This design was run with a modified .lib file in place of the original IHP SG13G2 PDK's. Gate delays, capacitances and power were changed (see the excerpt below), so these are not the results of the original IHP SG13G2. The PDK's .lef, .gds and wire RC files are unchanged.

--- config.mk ---
export PLATFORM = ihp-sg13g2
export DESIGN_NAME = dynamic_bpredictor
export DESIGN_NICKNAME = d
export VERILOG_FILES = /design/src/rtl/dynamic_bpredictor.sv
export SDC_FILE = /design/constraint.sdc
export NUM_CORES = 1
export LEC_CHECK = 0
export ABC_AREA = 1
export BUFFER_PORTS_ARGS = -buffer_cell sg13g2_buf_4
export CAP_MARGIN = 20
export CORE_MARGIN = 20
export CORE_UTILIZATION = 50
export CTS_BUF_LIST = sg13g2_buf_2
export DETAILED_ROUTE_END_ITERATION = 10
export LIB_FILES = /design/modified/sg13g2_stdcell_typ_1p20V_25C.lib
export PLACE_DENSITY = 0.8
export SETUP_SLACK_MARGIN = 0.05
export SYNTH_ARGS = -nofsm -noshare
export SYNTH_HDL_FRONTEND = slang
export SYNTH_SLANG_ARGS = --single-unit
--- constraint.sdc ---
create_clock -name clk -period 3.85 [get_ports clk]
set_input_delay 0.77 -clock clk [delete_from_list [all_inputs] [get_ports clk]]
set_output_delay 0.77 -clock clk [all_outputs]
set_load 0.01 [all_outputs]
--- src/rtl/dynamic_bpredictor.sv ---
// Dynamic branch predictor: 2-bit counter BHT indexed by PC, trained by EXU resolutions.
// Optional gshare indexing with a non-speculative global history: PQR5_BP_GSHARE_EN.
module dynamic_bpredictor #(
  parameter int         XLEN      = 32,
  parameter int         BHT_DEPTH = 64,
  parameter logic [1:0] CNT_INIT  = 2'b01,
  parameter int         GHR_W     = 6,
  localparam int        IDXW      = $clog2(BHT_DEPTH)
) (
  input  logic            clk,
  input  logic            aresetn,
  input  logic            i_stall,
  input  logic            i_is_op_jal,
  input  logic            i_is_op_branch,
  input  logic [XLEN-1:0] i_immJ,
  input  logic [XLEN-1:0] i_immB,
  input  logic            i_instr_valid,
  input  logic [XLEN-1:0] i_pc,
  input  logic            i_upd_valid,
  input  logic [IDXW-1:0] i_upd_idx,
  input  logic            i_upd_taken,
  output logic [XLEN-1:0] o_branch_pc,
  output logic            o_branch_taken,
  output logic            o_flush,
  output logic [IDXW-1:0] o_bht_idx
);

  logic [1:0]      bht [BHT_DEPTH];
  logic [IDXW-1:0] idx;
  logic [1:0]      look_cnt;
  logic [1:0]      upd_cur;
  logic [1:0]      upd_cnt;
  logic [XLEN-1:0] offset;
  logic [XLEN-1:0] target;
  logic            taken;

`ifdef PQR5_BP_GSHARE_EN
  logic [GHR_W-1:0] ghr;

  assign idx = i_pc[IDXW+1:2] ^ IDXW'(ghr);

  // History advances only on resolved branches, so lookups never see wrong-path bits
  generate
    if (GHR_W == 1) begin : g_ghr1
      always_ff @(posedge clk or negedge aresetn) begin
        if (!aresetn)
          ghr <= '0;
        else if (i_upd_valid)
          ghr <= i_upd_taken;
      end
    end else begin : g_ghrn
      always_ff @(posedge clk or negedge aresetn) begin
        if (!aresetn)
          ghr <= '0;
        else if (i_upd_valid)
          ghr <= {ghr[GHR_W-2:0], i_upd_taken};
      end
    end
  endgenerate
`else
  localparam int unused_ghr_w = GHR_W;

  assign idx = i_pc[IDXW+1:2];
`endif

  assign look_cnt = bht[idx];
  assign upd_cur  = bht[i_upd_idx];

  always_comb begin
    upd_cnt = upd_cur;
    if (i_upd_taken && upd_cur != 2'b11)
      upd_cnt = upd_cur + 2'b01;
    else if (!i_upd_taken && upd_cur != 2'b00)
      upd_cnt = upd_cur - 2'b01;
  end

  always_comb begin
    offset = '0;
    unique case (1'b1)
      i_is_op_jal:    offset = i_immJ;
      i_is_op_branch: offset = i_immB;
      default:        offset = '0;
    endcase
  end

  assign target = i_pc + offset;
  assign taken  = i_instr_valid &
                  (i_is_op_jal | (i_is_op_branch & look_cnt[1]));

  // Lookup reads the pre-update value: the write lands at this edge
  always_ff @(posedge clk or negedge aresetn) begin
    if (!aresetn) begin
      for (int i = 0; i < BHT_DEPTH; i++)
        bht[i] <= CNT_INIT;
    end else if (i_upd_valid) begin
      bht[i_upd_idx] <= upd_cnt;
    end
  end

  always_ff @(posedge clk or negedge aresetn) begin
    if (!aresetn) begin
      o_branch_pc    <= '0;
      o_branch_taken <= 1'b0;
      o_bht_idx      <= '0;
    end else if (!i_stall) begin
      o_branch_pc    <= target;
      o_branch_taken <= taken;
      o_bht_idx      <= idx;
    end
  end

  // Flush self-clears so it can never be high on two consecutive cycles
  always_ff @(posedge clk or negedge aresetn) begin
    if (!aresetn)
      o_flush <= 1'b0;
    else if (o_flush)
      o_flush <= 1'b0;
    else if (!i_stall)
      o_flush <= taken;
  end

endmodule
--- ihp-sg13g2_excerpts/config.mk ---
# From ihp-sg13g2/config.mk (excerpt)
# A value set with ?= is a default, which the design's own settings replace.
export DONT_USE_CELLS += \
sg13g2_lgcp_1 \
sg13g2_sighold \
sg13g2_slgcp_1 \
sg13g2_dfrbp_2
export IO_PLACER_V ?= Metal2
export IO_PLACER_H ?= Metal3
export CORE_MARGIN ?= 17.5
export PLACE_DENSITY ?= 0.65
export MIN_ROUTING_LAYER    ?= Metal2
export MAX_ROUTING_LAYER    ?= Metal5
--- ihp-sg13g2_excerpts/tech.lef ---
# From ihp-sg13g2/lef/sg13g2_tech.lef (excerpt)
LAYER Metal2
  TYPE ROUTING ;
  DIRECTION VERTICAL ;
  PITCH 0.48 ;
  WIDTH 0.20 ;
END Metal2
LAYER Metal3
  TYPE ROUTING ;
  DIRECTION HORIZONTAL ;
  PITCH 0.42 ;
  WIDTH 0.20 ;
END Metal3
LAYER Metal4
  TYPE ROUTING ;
  DIRECTION VERTICAL ;
  PITCH 0.48 ;
  WIDTH 0.20 ;
END Metal4
LAYER Metal5
  TYPE ROUTING ;
  DIRECTION HORIZONTAL ;
  PITCH 0.42 ;
  WIDTH 0.20 ;
END Metal5
# From ihp-sg13g2/lef/sg13g2_stdcell.lef (excerpt)
SITE CoreSite
  CLASS CORE ;
  SIZE 0.48 BY 3.78 ;
END CoreSite
--- ihp-sg13g2_excerpts/setRC.tcl ---
# From ihp-sg13g2/setRC.tcl (excerpt)
# Resistance in kohm and capacitance in pF, per um of wire. Final timing uses extracted values instead.
set_layer_rc -layer Metal2 -resistance 2.53519E-03 -capacitance 1.69121E-04
set_layer_rc -layer Metal3 -resistance 1.54329E-03 -capacitance 1.82832E-04
set_layer_rc -layer Metal4 -resistance 6.31424E-04 -capacitance 1.66454E-04
set_layer_rc -layer Metal5 -resistance 6.84051E-04 -capacitance 8.57431E-05
set_wire_rc -signal -resistance 2.07259E-03 -capacitance 1.73072E-04
set_wire_rc -clock -resistance 2.48603E-03 -capacitance 1.44812E-04
--- ihp-sg13g2_excerpts/modified/cells.lib ---
/* modified .lib (not the original values) */
/* An excerpt, not the whole library; the values are the modified ones that the flow read. Cells:
   for some kinds of gate, the type with the most total area after synthesis (run 1). Some cells of
   the worst setup path after synthesis (run 1) are included. Some of that path's arcs have their
   delay table, with only the index points near the path's slews and loads. Further tables are
   examples, with their first few index points only. Everything else is left out. */
/* /design/modified/sg13g2_stdcell_typ_1p20V_25C.lib (modified) */
library (sg13g2_stdcell_typ_1p20V_25C) {
  delay_model : table_lookup;
  capacitive_load_unit (1,pf);
  leakage_power_unit : "1pW";
  time_unit : "1ns";
  voltage_unit : "1V";
  nom_voltage : 1.2;
  power_lut_template (POWER_7x7ds1) {
    variable_1 : input_transition_time;
    variable_2 : total_output_net_capacitance;
  }
  lu_table_template (TIMING_DELAY_7x7ds1) {
    variable_1 : input_net_transition;
    variable_2 : total_output_net_capacitance;
  }
  power_lut_template (passive_POWER_7x1ds1) {
    variable_1 : input_transition_time;
  }
  cell (sg13g2_a21o_1) {
    area : 12.7008;
    cell_leakage_power : 315.009;
    pin (X) {
      direction : "output";
      function : "((A1*A2)+B1)";
      timing () {
        related_pin : "A1";
        timing_sense : positive_unate;
        timing_type : combinational;
        cell_rise (TIMING_DELAY_7x7ds1) {
          index_1 ("0.0186, 0.0966");
          index_2 ("0.001, 0.0234");
          values ( \
            "0.126807, 0.237792", \
            "0.18313, 0.294311" \
          );
        }
      }
    }
    pin (A1) {
      direction : "input";
      capacitance : 0.00266323;
    }
    pin (A2) {
      direction : "input";
      capacitance : 0.00275119;
    }
    pin (B1) {
      direction : "input";
      capacitance : 0.002579;
    }
  }
  cell (sg13g2_and3_1) {
    area : 12.7008;
    cell_leakage_power : 252.259;
    pin (X) {
      direction : "output";
      function : "(A*B*C)";
      timing () {
        related_pin : "A";
        timing_sense : positive_unate;
        timing_type : combinational;
        cell_rise (TIMING_DELAY_7x7ds1) {
          index_1 ("0.0186, 0.0966, 0.174");
          index_2 ("0.001, 0.0234");
          values ( \
            "0.116871, 0.21516", \
            "0.15821, 0.257163", \
            "0.188304, 0.289253" \
          );
        }
      }
    }
    pin (A) {
      direction : "input";
      capacitance : 0.00349929;
    }
    pin (B) {
      direction : "input";
      capacitance : 0.00346989;
    }
    pin (C) {
      direction : "input";
      capacitance : 0.00348102;
    }
  }
  cell (sg13g2_buf_1) {
    area : 7.2576;
    cell_leakage_power : 187.539;
    pin (X) {
      direction : "output";
      function : "A";
    }
    pin (A) {
      direction : "input";
      capacitance : 0.00258026;
    }
  }
  cell (sg13g2_buf_8) {
    area : 23.5872;
    pin (X) {
      direction : "output";
      function : "A";
      timing () {
        related_pin : "A";
        timing_sense : positive_unate;
        timing_type : combinational;
        cell_rise (TIMING_DELAY_7x7ds1) {
          index_1 ("0.0186, 0.0966");
          index_2 ("0.001, 0.1872, 0.312");
          values ( \
            "0.054753, 0.126137, 0.169126", \
            "0.0918049, 0.164341, 0.207185" \
          );
        }
      }
    }
    pin (A) {
      direction : "input";
      capacitance : 0.00976499;
    }
  }
  cell (sg13g2_dfrbpq_1) {
    area : 48.9888;
    cell_leakage_power : 576.883;
    pin (Q) {
      direction : "output";
      function : "IQ";
      timing () {
        related_pin : "CLK";
        timing_sense : non_unate;
        timing_type : rising_edge;
        cell_rise (TIMING_DELAY_7x7ds1) {
          index_1 ("0.0186, 0.0966, 0.174");
          index_2 ("0.001, 0.0234");
          values ( \
            "0.179759, 0.254789", \
            "0.222965, 0.298657", \
            "0.252485, 0.328037" \
          );
        }
      }
    }
    pin (CLK) {
      direction : "input";
      capacitance : 0.00290816;
      internal_power () {
        rise_power (passive_POWER_7x1ds1) {
          index_1 ("0.0186, 0.0966");
          values ( \
            "0.00729089, 0.00703593" \
          );
        }
      }
    }
    pin (D) {
      direction : "input";
      capacitance : 0.0014906;
    }
    pin (RESET_B) {
      direction : "input";
      capacitance : 0.00534099;
    }
    ff (IQ,IQN) {
      clear : "RESET_B'";
      clocked_on : "CLK";
      next_state : "D";
    }
  }
  cell (sg13g2_inv_1) {
    area : 5.4432;
    cell_leakage_power : 145.537;
    pin (Y) {
      direction : "output";
      function : "!(A)";
    }
    pin (A) {
      direction : "input";
      capacitance : 0.00272408;
    }
  }
  cell (sg13g2_inv_2) {
    area : 7.2576;
    pin (Y) {
      direction : "output";
      function : "!(A)";
      timing () {
        related_pin : "A";
        timing_sense : negative_unate;
        timing_type : combinational;
        cell_rise (TIMING_DELAY_7x7ds1) {
          index_1 ("0.0186, 0.0966");
          index_2 ("0.001, 0.0468");
          values ( \
            "0.0169877, 0.080087", \
            "0.0319803, 0.12038" \
          );
        }
      }
    }
    pin (A) {
      direction : "input";
      capacitance : 0.00539114;
    }
  }
  cell (sg13g2_mux2_1) {
    area : 18.144;
    cell_leakage_power : 339.948;
    pin (X) {
      direction : "output";
      function : "(!S*A0)+(S*A1)";
      timing () {
        related_pin : "A0";
        timing_sense : positive_unate;
        timing_type : combinational;
        cell_rise (TIMING_DELAY_7x7ds1) {
          index_1 ("0.0186, 0.0966, 0.174");
          index_2 ("0.001, 0.0234, 0.039");
          values ( \
            "0.0762072, 0.144328, 0.187146", \
            "0.110464, 0.178905, 0.221816", \
            "0.133775, 0.203078, 0.246127" \
          );
        }
      }
    }
    pin (A0) {
      direction : "input";
      capacitance : 0.00291958;
    }
    pin (A1) {
      direction : "input";
      capacitance : 0.00302884;
    }
    pin (S) {
      direction : "input";
      capacitance : 0.00530283;
    }
  }
  cell (sg13g2_nand2_1) {
    area : 7.2576;
    cell_leakage_power : 128.368;
    pin (Y) {
      direction : "output";
      function : "!(A*B)";
      timing () {
        related_pin : "B";
        timing_sense : negative_unate;
        timing_type : combinational;
        cell_fall (TIMING_DELAY_7x7ds1) {
          index_1 ("0.0186, 0.0966");
          index_2 ("0.001, 0.0234");
          values ( \
            "0.0452286, 0.165346", \
            "0.0770058, 0.212927" \
          );
        }
      }
      internal_power () {
        related_pin : "B";
        rise_power (POWER_7x7ds1) {
          index_1 ("0.0186, 0.0966, 0.174");
          index_2 ("0.001, 0.0234");
          values ( \
            "0.0012468, 0.0013411", \
            "0.00114929, 0.00125409", \
            "0.00122365, 0.00121467" \
          );
        }
      }
    }
    pin (A) {
      direction : "input";
      capacitance : 0.00323224;
    }
    pin (B) {
      direction : "input";
      capacitance : 0.00333549;
    }
  }
  cell (sg13g2_nor2_1) {
    area : 7.2576;
    cell_leakage_power : 90.3866;
    pin (Y) {
      direction : "output";
      function : "!(A+B)";
      timing () {
        related_pin : "A";
        timing_sense : negative_unate;
        timing_type : combinational;
        cell_rise (TIMING_DELAY_7x7ds1) {
          index_1 ("0.0186, 0.0966");
          index_2 ("0.001, 0.0234");
          values ( \
            "0.0671166, 0.276667", \
            "0.104977, 0.326464" \
          );
        }
      }
    }
    pin (A) {
      direction : "input";
      capacitance : 0.00392248;
    }
    pin (B) {
      direction : "input";
      capacitance : 0.00376559;
    }
  }
  cell (sg13g2_o21ai_1) {
    area : 9.072;
    cell_leakage_power : 259.612;
    pin (Y) {
      direction : "output";
      function : "!((A1+A2)*B1)";
      timing () {
        related_pin : "A2";
        timing_sense : negative_unate;
        timing_type : combinational;
        cell_fall (TIMING_DELAY_7x7ds1) {
          index_1 ("0.0186, 0.0966");
          index_2 ("0.001, 0.0234, 0.039");
          values ( \
            "0.0349969, 0.118969, 0.176095", \
            "0.0556834, 0.150179, 0.208044" \
          );
        }
      }
      internal_power () {
        related_pin : "B1";
        rise_power (POWER_7x7ds1) {
          index_1 ("0.0186, 0.0966, 0.174");
          index_2 ("0.001, 0.0234");
          values ( \
            "0.00127734, 0.0016647", \
            "0.00116167, 0.00148667", \
            "0.0012735, 0.00137757" \
          );
        }
      }
    }
    pin (A1) {
      direction : "input";
      capacitance : 0.00380985;
    }
    pin (A2) {
      direction : "input";
      capacitance : 0.00377488;
    }
    pin (B1) {
      direction : "input";
      capacitance : 0.00362688;
    }
  }
  cell (sg13g2_or2_1) {
    area : 9.072;
    cell_leakage_power : 247.024;
    pin (X) {
      direction : "output";
      function : "(A+B)";
      timing () {
        related_pin : "A";
        timing_sense : positive_unate;
        timing_type : combinational;
        cell_rise (TIMING_DELAY_7x7ds1) {
          index_1 ("0.0186, 0.0966");
          index_2 ("0.001, 0.0234");
          values ( \
            "0.0958234, 0.20798", \
            "0.159002, 0.272048" \
          );
        }
      }
    }
    pin (A) {
      direction : "input";
      capacitance : 0.00308594;
    }
    pin (B) {
      direction : "input";
      capacitance : 0.0028714;
    }
  }
  cell (sg13g2_xnor2_1) {
    area : 14.5152;
    cell_leakage_power : 399.272;
    pin (Y) {
      direction : "output";
      function : "!(A^B)";
      timing () {
        related_pin : "A";
        timing_sense : non_unate;
        timing_type : combinational;
        cell_rise (TIMING_DELAY_7x7ds1) {
          index_1 ("0.0186, 0.0966, 0.174");
          index_2 ("0.001, 0.0234, 0.039");
          values ( \
            "0.084314, 0.288943, 0.428338", \
            "0.127004, 0.338804, 0.478762", \
            "0.153523, 0.381869, 0.523037" \
          );
        }
      }
    }
    pin (A) {
      direction : "input";
      capacitance : 0.00713967;
    }
    pin (B) {
      direction : "input";
      capacitance : 0.00646215;
    }
  }
}
(results with the modified .lib)
Use of the excerpt's cells after synthesis (run 1).
Instances and area: dfrbpq_1 (number 168, area 8230.1 um^2); nand2_1 (number 455, area 3302.2 um^2); o21ai_1 (number 283, area 2567.4 um^2); inv_1 (number 177, area 963.4 um^2); buf_1 (number 48, area 348.4 um^2); xnor2_1 (number 19, area 275.8 um^2); or2_1 (number 17, area 154.2 um^2); a21o_1 (number 8, area 101.6 um^2); nor2_1 (number 7, area 50.8 um^2); inv_2 (number 5, area 36.3 um^2); and3_1 (number 2, area 25.4 um^2); buf_8 (number 1, area 23.6 um^2); mux2_1 (number 1, area 18.1 um^2); types not in the excerpt (11) (number 210, area 2003.1 um^2); total (number 1401, area 18100.5 um^2).

Worst setup path after synthesis (run 1), arc by arc. Ideal clock, no wire load.

Path kind: input to register. Input arrival: 0.7700 ns.

Arc by arc: buf_8 (pins A->X, transitions rise->rise, input transition 0.0000 ns, load capacitance 0.0225 pF, cell delay 0.0541 ns); nand2_2 (pins A->Y, transitions rise->fall, input transition 0.0234 ns, load capacitance 0.0035 pF, cell delay 0.0447 ns); o21ai_1 (pins B1->Y, transitions fall->rise, input transition 0.0315 ns, load capacitance 0.0129 pF, cell delay 0.0650 ns); nand2_2 (pins A->Y, transitions rise->fall, input transition 0.1431 ns, load capacitance 0.0108 pF, cell delay 0.1094 ns); o21ai_1 (pins A1->Y, transitions fall->rise, input transition 0.0832 ns, load capacitance 0.0154 pF, cell delay 0.1720 ns); inv_2 (pins A->Y, transitions rise->fall, input transition 0.1667 ns, load capacitance 0.0036 pF, cell delay 0.0457 ns); o21ai_1 (pins A2->Y, transitions fall->rise, input transition 0.0329 ns, load capacitance 0.0064 pF, cell delay 0.0908 ns); nand2_2 (pins A->Y, transitions rise->fall, input transition 0.0928 ns, load capacitance 0.0100 pF, cell delay 0.0919 ns); o21ai_1 (pins A2->Y, transitions fall->rise, input transition 0.0701 ns, load capacitance 0.0129 pF, cell delay 0.1456 ns); nand2_2 (pins A->Y, transitions rise->fall, input transition 0.1466 ns, load capacitance 0.0053 pF, cell delay 0.0892 ns); inv_2 (pins A->Y, transitions fall->rise, input transition 0.0647 ns, load capacitance 0.0040 pF, cell delay 0.0309 ns); o21ai_1 (pins A2->Y, transitions rise->fall, input transition 0.0234 ns, load capacitance 0.0100 pF, cell delay 0.0703 ns); (+13 left out); inv_1 (pins A->Y, transitions rise->fall, input transition 0.1141 ns, load capacitance 0.0036 pF, cell delay 0.0491 ns); o21ai_1 (pins A2->Y, transitions fall->rise, input transition 0.0333 ns, load capacitance 0.0160 pF, cell delay 0.1516 ns); inv_2 (pins A->Y, transitions rise->fall, input transition 0.1706 ns, load capacitance 0.0036 pF, cell delay 0.0461 ns); o21ai_1 (pins A2->Y, transitions fall->rise, input transition 0.0334 ns, load capacitance 0.0093 pF, cell delay 0.1092 ns); inv_1 (pins A->Y, transitions rise->fall, input transition 0.1141 ns, load capacitance 0.0036 pF, cell delay 0.0491 ns); o21ai_1 (pins A2->Y, transitions fall->rise, input transition 0.0333 ns, load capacitance 0.0093 pF, cell delay 0.1092 ns); inv_1 (pins A->Y, transitions rise->fall, input transition 0.1142 ns, load capacitance 0.0036 pF, cell delay 0.0491 ns); o21ai_1 (pins A2->Y, transitions fall->rise, input transition 0.0333 ns, load capacitance 0.0129 pF, cell delay 0.1321 ns); nand2b_2 (pins B->Y, transitions rise->fall, input transition 0.1448 ns, load capacitance 0.0059 pF, cell delay 0.0908 ns); nand3_1 (pins A->Y, transitions fall->rise, input transition 0.0666 ns, load capacitance 0.0035 pF, cell delay 0.0626 ns); nand2_1 (pins B->Y, transitions rise->fall, input transition 0.0484 ns, load capacitance 0.0036 pF, cell delay 0.0718 ns); o21ai_1 (pins A2->Y, transitions fall->rise, input transition 0.0531 ns, load capacitance 0.0015 pF, cell delay 0.0667 ns).

Data arrival time: 3.9192 ns. Required time: 3.7044 ns. Setup slack: -0.2149 ns.

(results with the modified .lib)
==> results of run 1 <==
[area by class of cell]
class | count | area share, %
Timing Repair Buffer | 296 | 15.11
Sequential cell | 168 | 38.33
Clock buffer | 57 | 2.408
Multi-Input combinational cell | 999 | 39.45
Inverter | 183 | 4.707
[repair_timing]
| item | CTS | global route |
|---|---|---|
| setup buffers | 0 | 5 |
| endpoints found under the setup margin | 0 | 4 |
| gates resized for setup | 0 | 1 |
| endpoints found under the hold margin | 0 | 0 |
| hold buffers | 0 | 0 |
[final timing paths]
path	from	to	slack [ns]	depth (start not counted)
worst max-delay path	i_is_op_jal	o_branch_pc[31]	0.25	37
worst min-delay path	o_branch_pc[16]	o_branch_pc[16]	0.33	2
worst max register to register	bht[87]	bht[13]	1.63	11
worst min register to register	o_branch_pc[16]	o_branch_pc[16]	0.33	2
max in group asynchronous	aresetn	bht[29]	2.26	5
min in group asynchronous	aresetn	bht[76]	0.56	1
[placed cells by master (no fill, tap or decap)]
cell type,count
xnor2_1,19
nand3_1,63
xor2_1,3
or2_1,17
inv_2,5
buf_2,65
nand4_1,37
nand2_2,4
dfrbpq_1,168
buf_4,149
mux2_1,1
and3_1,2
nor3_1,3
nor2_1,7
o21ai_1,283
nand2b_2,1
a21oi_1,8
a21o_1,8
nand2_1,455
inv_1,177
buf_1,139
and2_1,1
inv_4,1
nand2b_1,87
[registers in the layout, indices dropped and copies added, names as in the netlist]
signal and cells:
bht 128, o_bht_idx 6, o_branch_pc 32, o_branch_taken 1
o_flush 1
[logic make-up after synthesis]
kind of cell              Yosys count
and+or+nand+nor                   677
AOI/OAI and AO/OA                 299
buffers and inverters             234
DFF                               168
xor gates and xnor gates           22
muxes                               1
[through the flow]
step,hold slack (ns),setup slack [ns],instance area [um2]
2_1_floorplan,0.3106,-0.2026,18120
6_report,0.3338,0.2548,21470
3_5_place_dp,0.3137,-0.1300,20920
3_3_place_gp,0.3128,-0.06241,20920
4_1_cts,0.3375,0.3334,21430
5_1_grt,0.3558,0.05161,21470
[power by group through the flow]
stage	clock [mW]	sequential, mW	combinational [mW]
CTS	0.688	1.88	0.679
global route	0.767	1.90	0.761
detailed placement	0	1.91	0.675
floorplan	0	1.89	0.364
finish	0.690	1.88	0.686
global placement	0	1.90	0.657
[critical path, delay by kind of cell]
kind	cells	cell delay, ns
AO/OA/AOI/OAI	17	1.90
buffers and inverters	14	0.65
AND/OR/NAND/NOR	6	0.56
[metal layers]
metal | track usage [%] | part of all wire (%) | routed length, um | vias to the layer above
Metal3 | 16.84 | 45 | 19300 | 367
Metal1 | - | - | - | 5208
Metal5 | 0 | 0.047 | 20 | -
Metal2 | 25.79 | 49 | 21060 | 4703
Metal4 | 0.1911 | 5.8 | 2470 | 2
==> results.md, run 1 <==
- Num rows: 49
- Crit-path max cell delay: 0.18 ns
- WS Path Type: in2reg
- DRC viols: 0
- P_leak: about 1300 nW
- Crit path top cell by count: o21ai_1
- Total Power: 3.258 mW
- Storage cell area: 8230 um2
- Clk pin slew, worst setup/hold paths: approximately 0.060 ns
- Die area: roughly 53,000 um2
- Crit path max fanout: 4
- DRT iter0 DRCs: 560
- Fmax: 0.2781 GHz
- Synth top area share: 45.47%
- Post-synthesis simple-gate area fraction: 29.78%
- VDD IR max: 6156 uV
- Vias: 10.28k
- Total grt overflow: 0
- Main flop type after synthesis: dfrbpq_1
- Gr usage total: between 10% and 20%
- Largest net degree at the start of global routing: 17
- Final cycle utilization of the critical path: just over 90%
- Initial antenna violation count: 0
- Mapped Area: 18,100 um2
- First-pass GRT wire length: 64.68 mm
- Hold WC Path Type: reg2reg
- Cell-internal power: 2.294 mW
- Yosys Warn Count: 1
- Outcome: complete, but fails checks
- Distinct cells, synth: 24
- Crit path capture type: register
- XOR/XNOR Fraction of Synth Area: around 1.8%
- Final HPWL DP: 34.09 mm
- CTS Buf Count: 49
- Ant. Diodes: 0
- CP required: 4.14 ns
- H-tree depth: 5
- Worst-Margin Slew: between 0.6 and 0.7 ns
- Util after Layout: 60.99%
- Worst-skew pair later-pin latency: 0.45 ns
- Vias in the first global route: 9,873
- Final setup viols: 0
- Yosys top cell by area: dfrbpq_1
- Syn_nets: 1,511
- Post-Layout Cell Count: 1,703
- Fin Setup TNS: 0 ns
- Clock Path Buffers: 3
- Synth cell count leaders: nand2_1 (455), o21ai_1 (283), inv_1 (177)
- Vias per std cell: 6.036
- Total clock sinks: 168
- Post-synthesis compound-gate area fraction: between 15 and 20%
- Post-route ant nets: 0
- Hold violation total from the final report: 0
- Switching Share: 29.54%
- Nets@finish: 1,807
- Mux contribution to synthesized area: 0.1002%
- Most instantiated library cell after synthesis: nand2_1
- Clock network power share: 21.2%
- Die Y: ~230 um
- DRT Wirelength: 42.84 mm
- Slowest cell on the critical path: o21ai_1
- RSZ-0062 raised after global routing: yes
- Die X: approximately 230 um
- Boundary Pins: 150
- Fraction of layout cells with a size suffix above 1: 13.21%
- Psw: 962.6 uW
- Dpl cells: 1,641
- Sequential share of the synthesized area: 45.47%
- Avg Inst Size Synth: between 10 and 15 um2
- Core ar.: 35,210 um2
- Worst slew margin: approximately 74%
- Main area contributors after synthesis: dfrbpq_1 (45%), nand2_1 (18%), o21ai_1 (14%)
- Flops & latches, synth: 168
- WP data arrival: ~4 ns
- Startpoint class of the critical path: primary input
- Pwr dens: between 150 and 200 nW/um2
- Layout area overhead: 18.62%
- Routability cong.: 0.4773
- Seq pwr share: 57.8%
- Min Clock Period, post-route: 3.595 ns
- Final Max Slew Viols: 0
- Main combinational cell family by area after synthesis: simple AND/OR/NAND/NOR gates
- # Taps: 0
- Detailed Routing Iterations Pass 1: 5
- Multi-input logic area: 8470 um2
- Wire per inst: 25.16 um
- Max-fanout violation count: 1
- CTS tree: done
- PortBufs: 149
- Max-cap violations: 0
- # fillers: slightly below 2k
- Failing checks: max-fanout violations
- Starting Density: between 50% and 60%
- Combinational Power Share: about a fifth
- Syn Inst Count: about 1.4k
- Root buffer cell: buf_2
- Fin Clk Skew: 0.02773 ns
No activity file was read; power rests on OpenSTA's default activity.
==> inputs of run 2 (changes only) <==
--- a/config.mk
+++ b/config.mk
@@ -9,11 +9,11 @@
 export BUFFER_PORTS_ARGS = -buffer_cell sg13g2_buf_4
 export CAP_MARGIN = 20
 export CORE_MARGIN = 20
-export CORE_UTILIZATION = 50
+export CORE_UTILIZATION = 54
 export CTS_BUF_LIST = sg13g2_buf_2
 export DETAILED_ROUTE_END_ITERATION = 10
 export LIB_FILES = /design/modified/sg13g2_stdcell_typ_1p20V_25C.lib
-export PLACE_DENSITY = 0.8
+export PLACE_DENSITY = 0.85
 export SETUP_SLACK_MARGIN = 0.05
 export SYNTH_ARGS = -nofsm -noshare
 export SYNTH_HDL_FRONTEND = slang
(results with the modified .lib)
==> run 2 against run 1 <==
The flow still finishes with violations (max-fanout violations). Critical path depth rose by 1. Wire length increased by 0.21%. Critical path type unchanged. Sequential cell count did not move. Count of clock-buffer cells in the layout did not move. Critical endpoint unchanged. Design area grew 0.30%. Largest cell class unchanged. Final cell count is 0.41% higher.
==> results.md, run 2 (synthesis gave the netlist of run 1 again) <==
- Outcome: complete, but fails checks
- Failing checks: max-fanout violations
- Most frequent cells in the layout: nand2_1 (454), o21ai_1 (283), inv_1 (177)
- # fillers: 1,662 (-14%)
- Reg-to-reg startpoint: bht[89]
- Min Clock Period, post-route: 3.698 ns (+0.1024 ns)
- Wire per inst: 25.11 um (-0.20%)
- DP Area: 20,980 um2 (+0.29%)
- WP data arrival: 3.99 ns (+0.10 ns)
- Final Max Slew Viols: 0 (unchanged)
- Crit path capture type: register
- Pwr dens: 151.7 nW/um2 (about the same)
- Num rows: 47 (-4.1%)
- CTS Buf Count: 49 (unchanged)
- Die area: 49,760 um2 (-6.1%)
- Boundary Pins: 150 (unchanged)
- RSZ-0062 raised after global routing: yes
- Crit path top cell by count: o21ai_1
- Largest net degree at the start of global routing: 17 (unchanged)
- Min-delay src: o_branch_pc[14]
- Detailed Routing Iterations Pass 1: 5 (unchanged)
- Root buffer cell: buf_2
- Worst slew margin: 76.04% (+1.8 points)
- Routability cong.: 0.4901 (+2.7%)
- Core ar.: 32,490 um2 (-7.7%)
- Most common cell after layout, fill and taps aside: nand2_1
- Worst-Margin Slew: 0.6009 ns (-0.04616 ns)
- Bufs and invs on worst path: 15 (+1)
- Hold violation total from the final report: 0 (unchanged)
- Final HPWL DP: 33.96 mm (-0.39%)
- P_leak: 1111 nW (-16%)
- Top flop regs: bht x128, o_branch_pc x32, o_bht_idx x6
- Max-cap violations: 0 (unchanged)
- Worst r2r path cells: 11 (unchanged)
- Fraction of layout cells with a size suffix above 1: 13.39% (+0.18 points)
- DRT iter0 DRCs: 717 (+28%)
- Fin Clk Skew: 0.02686 ns (-0.0008681 ns)
- CTS tree: done
- Cell depth of the worst setup path: 38 (+2.7%)
- PortBufs: 149 (unchanged)
- Fin area: 21,540 um2 (+0.30%)
- Hold_ws: 0.3384 ns (+0.004668 ns)
- VDD IR max: 3832 uV (-38%)
- Initial antenna violation count: 0 (unchanged)
- Max reg flops: 128 (unchanged)
- Register with the most flip-flops: bht
- Gr usage total: 11.15% (+0.68 points)
- Vias per std cell: 6.073 (+0.60%)
- Worst setup startpoint: i_is_op_jal
- Crit path max fanout: 3 (-1)
- Post-Layout Cell Count: 1,710 (+0.41%)
- First-pass GRT wire length: 64.39 mm (-0.45%)
- Vias in the first global route: 9,660 (-2.2%)
- Vias: 10.38k (+1.0%)
- Layout area overhead: 18.99%
- CP required: 4.14 ns (about the same)
- Fmax: 0.2704 GHz (-2.8%)
- Startpoint class of the critical path: primary input
- DRC viols: 0 (unchanged)
- Crit-path max cell delay: 0.14 ns (-0.04 ns)
- Hold WC Path Type: reg2reg
- Worst Setup Slack post-DPL: -0.2904 ns (-0.1604 ns)
- Worst-skew pair later-pin latency: 0.45 ns (about the same)
- Ant. Diodes: 0 (unchanged)
- Starting Density: 55.71% (+4.3 points)
- Nets@finish: 1,814 (+0.39%)
- Clock Path Buffers: 3 (unchanged)
- Total clock sinks: 168 (unchanged)
- DRT Wirelength: 42.93 mm (+0.21%)
- Final cycle utilization of the critical path: 96.04% (+2.7 points)
- Final worst slack: 0.1523 ns (-0.1024 ns)
- Die X: 223.1 um (-3.1%)
- Slowest cell on the critical path: o21ai_1
- Worst path top cell family by delay: compound AO/OA/AOI/OAI gates
- Total grt overflow: 0 (unchanged)
- Die Y: 223.1 um (-3.1%)
- Util after Layout: 66.29% (+5.3 points)
- Max-fanout violation count: 1 (unchanged)
- Final setup viols: 0 (unchanged)
- Hold depth: 2 (unchanged)
- R2R Setup Slk: 1.63 ns (about the same)
- Post-route ant nets: 0 (unchanged)
- Clk pin slew, worst setup/hold paths: 0.07 ns (about the same)
- WS Path Type: in2reg
- Dpl cells: 1,648 (+0.43%)
- H-tree depth: 5 (unchanged)
- # Taps: 0 (unchanged)
run 2: power breakdown:
group | internal, mW | total (mW) | switching [mW]
Sequential | 1.77 | 1.88 | 0.113
Clock | 0.256 | 0.693 | 0.436
Combinational | 0.269 | 0.690 | 0.420
run 2: timing repair:
action                                 4_1_cts  5_1_grt
gates resized for setup                      0        3
hold buffers                                 0        0
setup endpoints to repair                    0        4
setup buffers                                0        5
endpoints found under the hold margin        0        0
run 2: through the flow:
step / total power, mW / TNS [ns]
finish: 3.267 / 0
global route: 3.429 / -0.08343
CTS: 3.250 / 0
detailed placement: 2.587 / -1.193
global placement: 2.559 / -0.6579
floorplan: 2.250 / -0.7266
run 2: layout make-up:
| type | instances | area (um2) | area share [%] |
|---|---|---|---|
| multi-input cells | 999 | 8473 | 39.34 |
| flip-flops and latches | 168 | 8230 | 38.21 |
| repair buffers | 303 | 3306 | 15.35 |
| inverters | 183 | 1011 | 4.693 |
| clock buffers | 57 | 517.1 | 2.401 |
run 2: worst paths after layout:
check                                   to
max in group asynchronous          bht[14]
max                        o_branch_pc[31]
min reg2reg                o_branch_pc[14]
min                        o_branch_pc[14]
max reg2reg                        bht[73]
min in group asynchronous         bht[111]
run 2: layer usage:
layer / track usage [%] / up-vias / routed length, um
Metal1: - / 5221 / -
Metal2: 28.13 / 4718 / 21220
Metal3: 16.83 / 434 / 18460
Metal4: 0.9078 / 11 / 3112
Metal5: 0 / - / 150
run 2: worst reg2reg max path, stage delays in order, from the launching register on:
cell	delay, ns
dfrbpq_1	0.24
nand2_1	0.07
nand4_1	0.20
o21ai_1	0.18
nand4_1	0.19
or2_1	0.26
nand2_1	0.08
inv_1	0.04
o21ai_1	0.34
buf_4	0.24
buf_2	0.15
o21ai_1	0.07
==> inputs of run 3 (changes only) <==
--- a/config.mk
+++ b/config.mk
@@ -8,6 +8,7 @@
 export ABC_AREA = 1
 export BUFFER_PORTS_ARGS = -buffer_cell sg13g2_buf_4
 export CAP_MARGIN = 20
+export CORE_ASPECT_RATIO = 0.8
 export CORE_MARGIN = 20
 export CORE_UTILIZATION = 54
 export CTS_BUF_LIST = sg13g2_buf_2
(results with the modified .lib)
==> run 3 against run 2 <==
The run still ends with max-fanout violations unresolved. Combinational power up 0.6%. Global-route usage up 0.51 points. Power grew 0.25%. Utilization decreased by 0.16 points. Via count is 0.43% lower. Critical path depth is 2 lower. Register-to-register slack worse by 0.10 ns. Fmax grew 3.0%. Sequential cell count unchanged. Worst hold slack got worse by 0.0062 ns.
==> results.md, run 3 (synthesis gave the netlist of run 1 again) <==
- Total clock sinks: 168 (unchanged)
- Max-cap violations: 0 (unchanged)
- Register with the most flip-flops: bht
- Fmax: 0.2786 GHz (+3.0%)
- Total grt overflow: 0 (unchanged)
- Root buffer cell: buf_2
- Final setup viols: 0 (unchanged)
- PortBufs: 149 (unchanged)
- Crit-path max cell delay: 0.16 ns (+0.02 ns)
- Startpoint class of the critical path: primary input
- Final HPWL DP: 34.89 mm (+2.7%)
- Crit path max fanout: 5 (+2)
- Starting Density: 55.76% (about the same)
- DRC viols: 0 (unchanged)
- Outcome: complete, but fails checks
- Max reg flops: 128 (unchanged)
- Hold_ws: 0.3322 ns (-0.006229 ns)
- Wire per inst: 26.14 um (+4.1%)
- Worst slew margin: 83.44% (+7.4 points)
- Vias in the first global route: 10.17k (+5.2%)
- RSZ-0062 raised after global routing: yes
- CP required: 4.14 ns (about the same)
- Slowest cell on the critical path: o21ai_1
- WS Path Type: in2reg
- Top flop regs: bht x128, o_branch_pc x32, o_bht_idx x6
- Util after Layout: 66.12% (-0.16 points)
- Total Power: 3.275 mW (+0.25%)
- Fin Clk Skew: 0.02176 ns (-0.005098 ns)
- Fraction of layout cells with a size suffix above 1: 13.73% (+0.34 points)
- Most common cell after layout, fill and taps aside: nand2_1
- Core ar.: 32,460 um2 (about the same)
- DRT Wirelength: 44.36 mm (+3.3%)
- Routability cong.: 0.5501 (+12%)
- Num rows: 42 (-11%)
- Max-fanout violation count: 1 (unchanged)
- Crit path top cell by count: o21ai_1
- CTS Buf Count: 49 (unchanged)
- Hold violation total from the final report: 0 (unchanged)
- Final cycle utilization of the critical path: 93.23% (-2.8 points)
- Hold WC Path Type: reg2reg
- Most frequent cells in the layout: nand2_1 (454), o21ai_1 (283), inv_1 (177)
- Vias per std cell: 6.093 (+0.33%)
- Crit path capture type: register
- Metal3 routed wirelength: 19.97 mm (+8.2%)
- Worst-Margin Slew: 0.4153 ns (-0.1856 ns)
- Nets@finish: 1,801 (-0.72%)
- Gr usage total: 11.66% (+0.51 points)
- Detailed Routing Iterations Pass 1: 5 (unchanged)
- Worst-skew pair later-pin latency: 0.45 ns (about the same)
- Clock Path Buffers: 3 (unchanged)
- Die area: 49,860 um2 (+0.19%)
- P_leak: 1113 nW (+0.20%)
- Metal2 wire length: 21.81 mm (+2.8%)
- # fillers: 1,677 (+0.90%)
- DRT iter0 DRCs: 642 (-10%)
- Largest net degree at the start of global routing: 17 (unchanged)
- Ant. Diodes: 0 (unchanged)
- Post-route ant nets: 0 (unchanged)
- Die Y: 203.8 um (-8.7%)
- Initial antenna violation count: 0 (unchanged)
- CTS tree: done
- Clk pin slew, worst setup/hold paths: 0.06 ns (about the same)
- Die X: 244.7 um (+9.7%)
- WP data arrival: 3.88 ns (-0.11 ns)
- Pwr dens: 152.6 nW/um2 (+0.58%)
- H-tree depth: 5 (unchanged)
- DR WL Metal4: 2.428 mm (-22%)
- Final Max Slew Viols: 0 (unchanged)
- Layout area overhead: 18.59%
- Vias: 10.34k (-0.43%)
- VDD IR max: 4283 uV (+12%)
- # Taps: 0 (unchanged)
- Failing checks: max-fanout violations
- Boundary Pins: 150 (unchanged)
- Min Clock Period, post-route: 3.589 ns (-0.1083 ns)
- First-pass GRT wire length: 67.87 mm (+5.4%)
==> run 3: per-stage QoR <==
step	std cells	area [um2]	setup WS (ns)	setup TNS (ns)
finish	1697	21470	0.2606	0
global route	1697	21470	-0.004510	-0.004510
CTS	1694	21430	0.2653	0
detailed placement	1637	20910	-0.1760	-0.6091
global placement	1637	20910	-0.009114	-0.009114
floorplan	1401	18120	-0.2026	-0.7266
==> run 3: path summary, 6_finish.rpt <==
| path | startpoint | to | slack [ns] | cells past startpoint |
|---|---|---|---|---|
| max | i_is_op_branch | o_branch_pc[29] | 0.26 | 36 |
| max reg2reg | bht[43] | bht[69] | 1.53 | 11 |
| min reg2reg | o_branch_pc[20] | o_branch_pc[20] | 0.33 | 2 |
| max in group asynchronous | aresetn | bht[19] | 2.33 | 5 |
| min | o_branch_pc[20] | o_branch_pc[20] | 0.33 | 2 |
| min in group asynchronous | aresetn | o_branch_pc[0] | 0.55 | 1 |
==> run 3: what timing repair did <==
item / in CTS / in global routing
setup buffers: 0 / 3
gates resized for setup: 0 / 3
hold buffers: 0 / 0
endpoints found under the setup margin: 0 / 4
==> run 3: metal layers <==
layer   share of wire [%]  up-vias  GRT usage, %
Metal1                  -     5189             -
Metal2                 49     4722         27.39
Metal3                 45      408         19.55
Metal4                5.5       20        0.3463
Metal5               0.36        -       0.04941
==> run 3: where the power goes <==
| part | internal [mW] | switching, mW | total (mW) |
|---|---|---|---|
| registers | 1.77 | 0.115 | 1.89 |
| logic | 0.268 | 0.426 | 0.694 |
| clock network | 0.256 | 0.437 | 0.694 |
==> run 3: final cells by class <==
type,count,area [um2],share of cell area [%]
Clock buffer,57,517.1,2.409
Multi-Input combinational cell,999,8484,39.52
Timing Repair Buffer,290,3224,15.02
Inverter,183,1011,4.708
Sequential cell,168,8230,38.34
==> run 3: worst max-delay path, delay by kind of cell <==
kind                   cells  cell delay (ns)
XOR/XNOR                   1             0.13
buffers and inverters     14             0.75
AO/OA/AOI/OAI             16             1.75
AND/OR/NAND/NOR            5             0.47
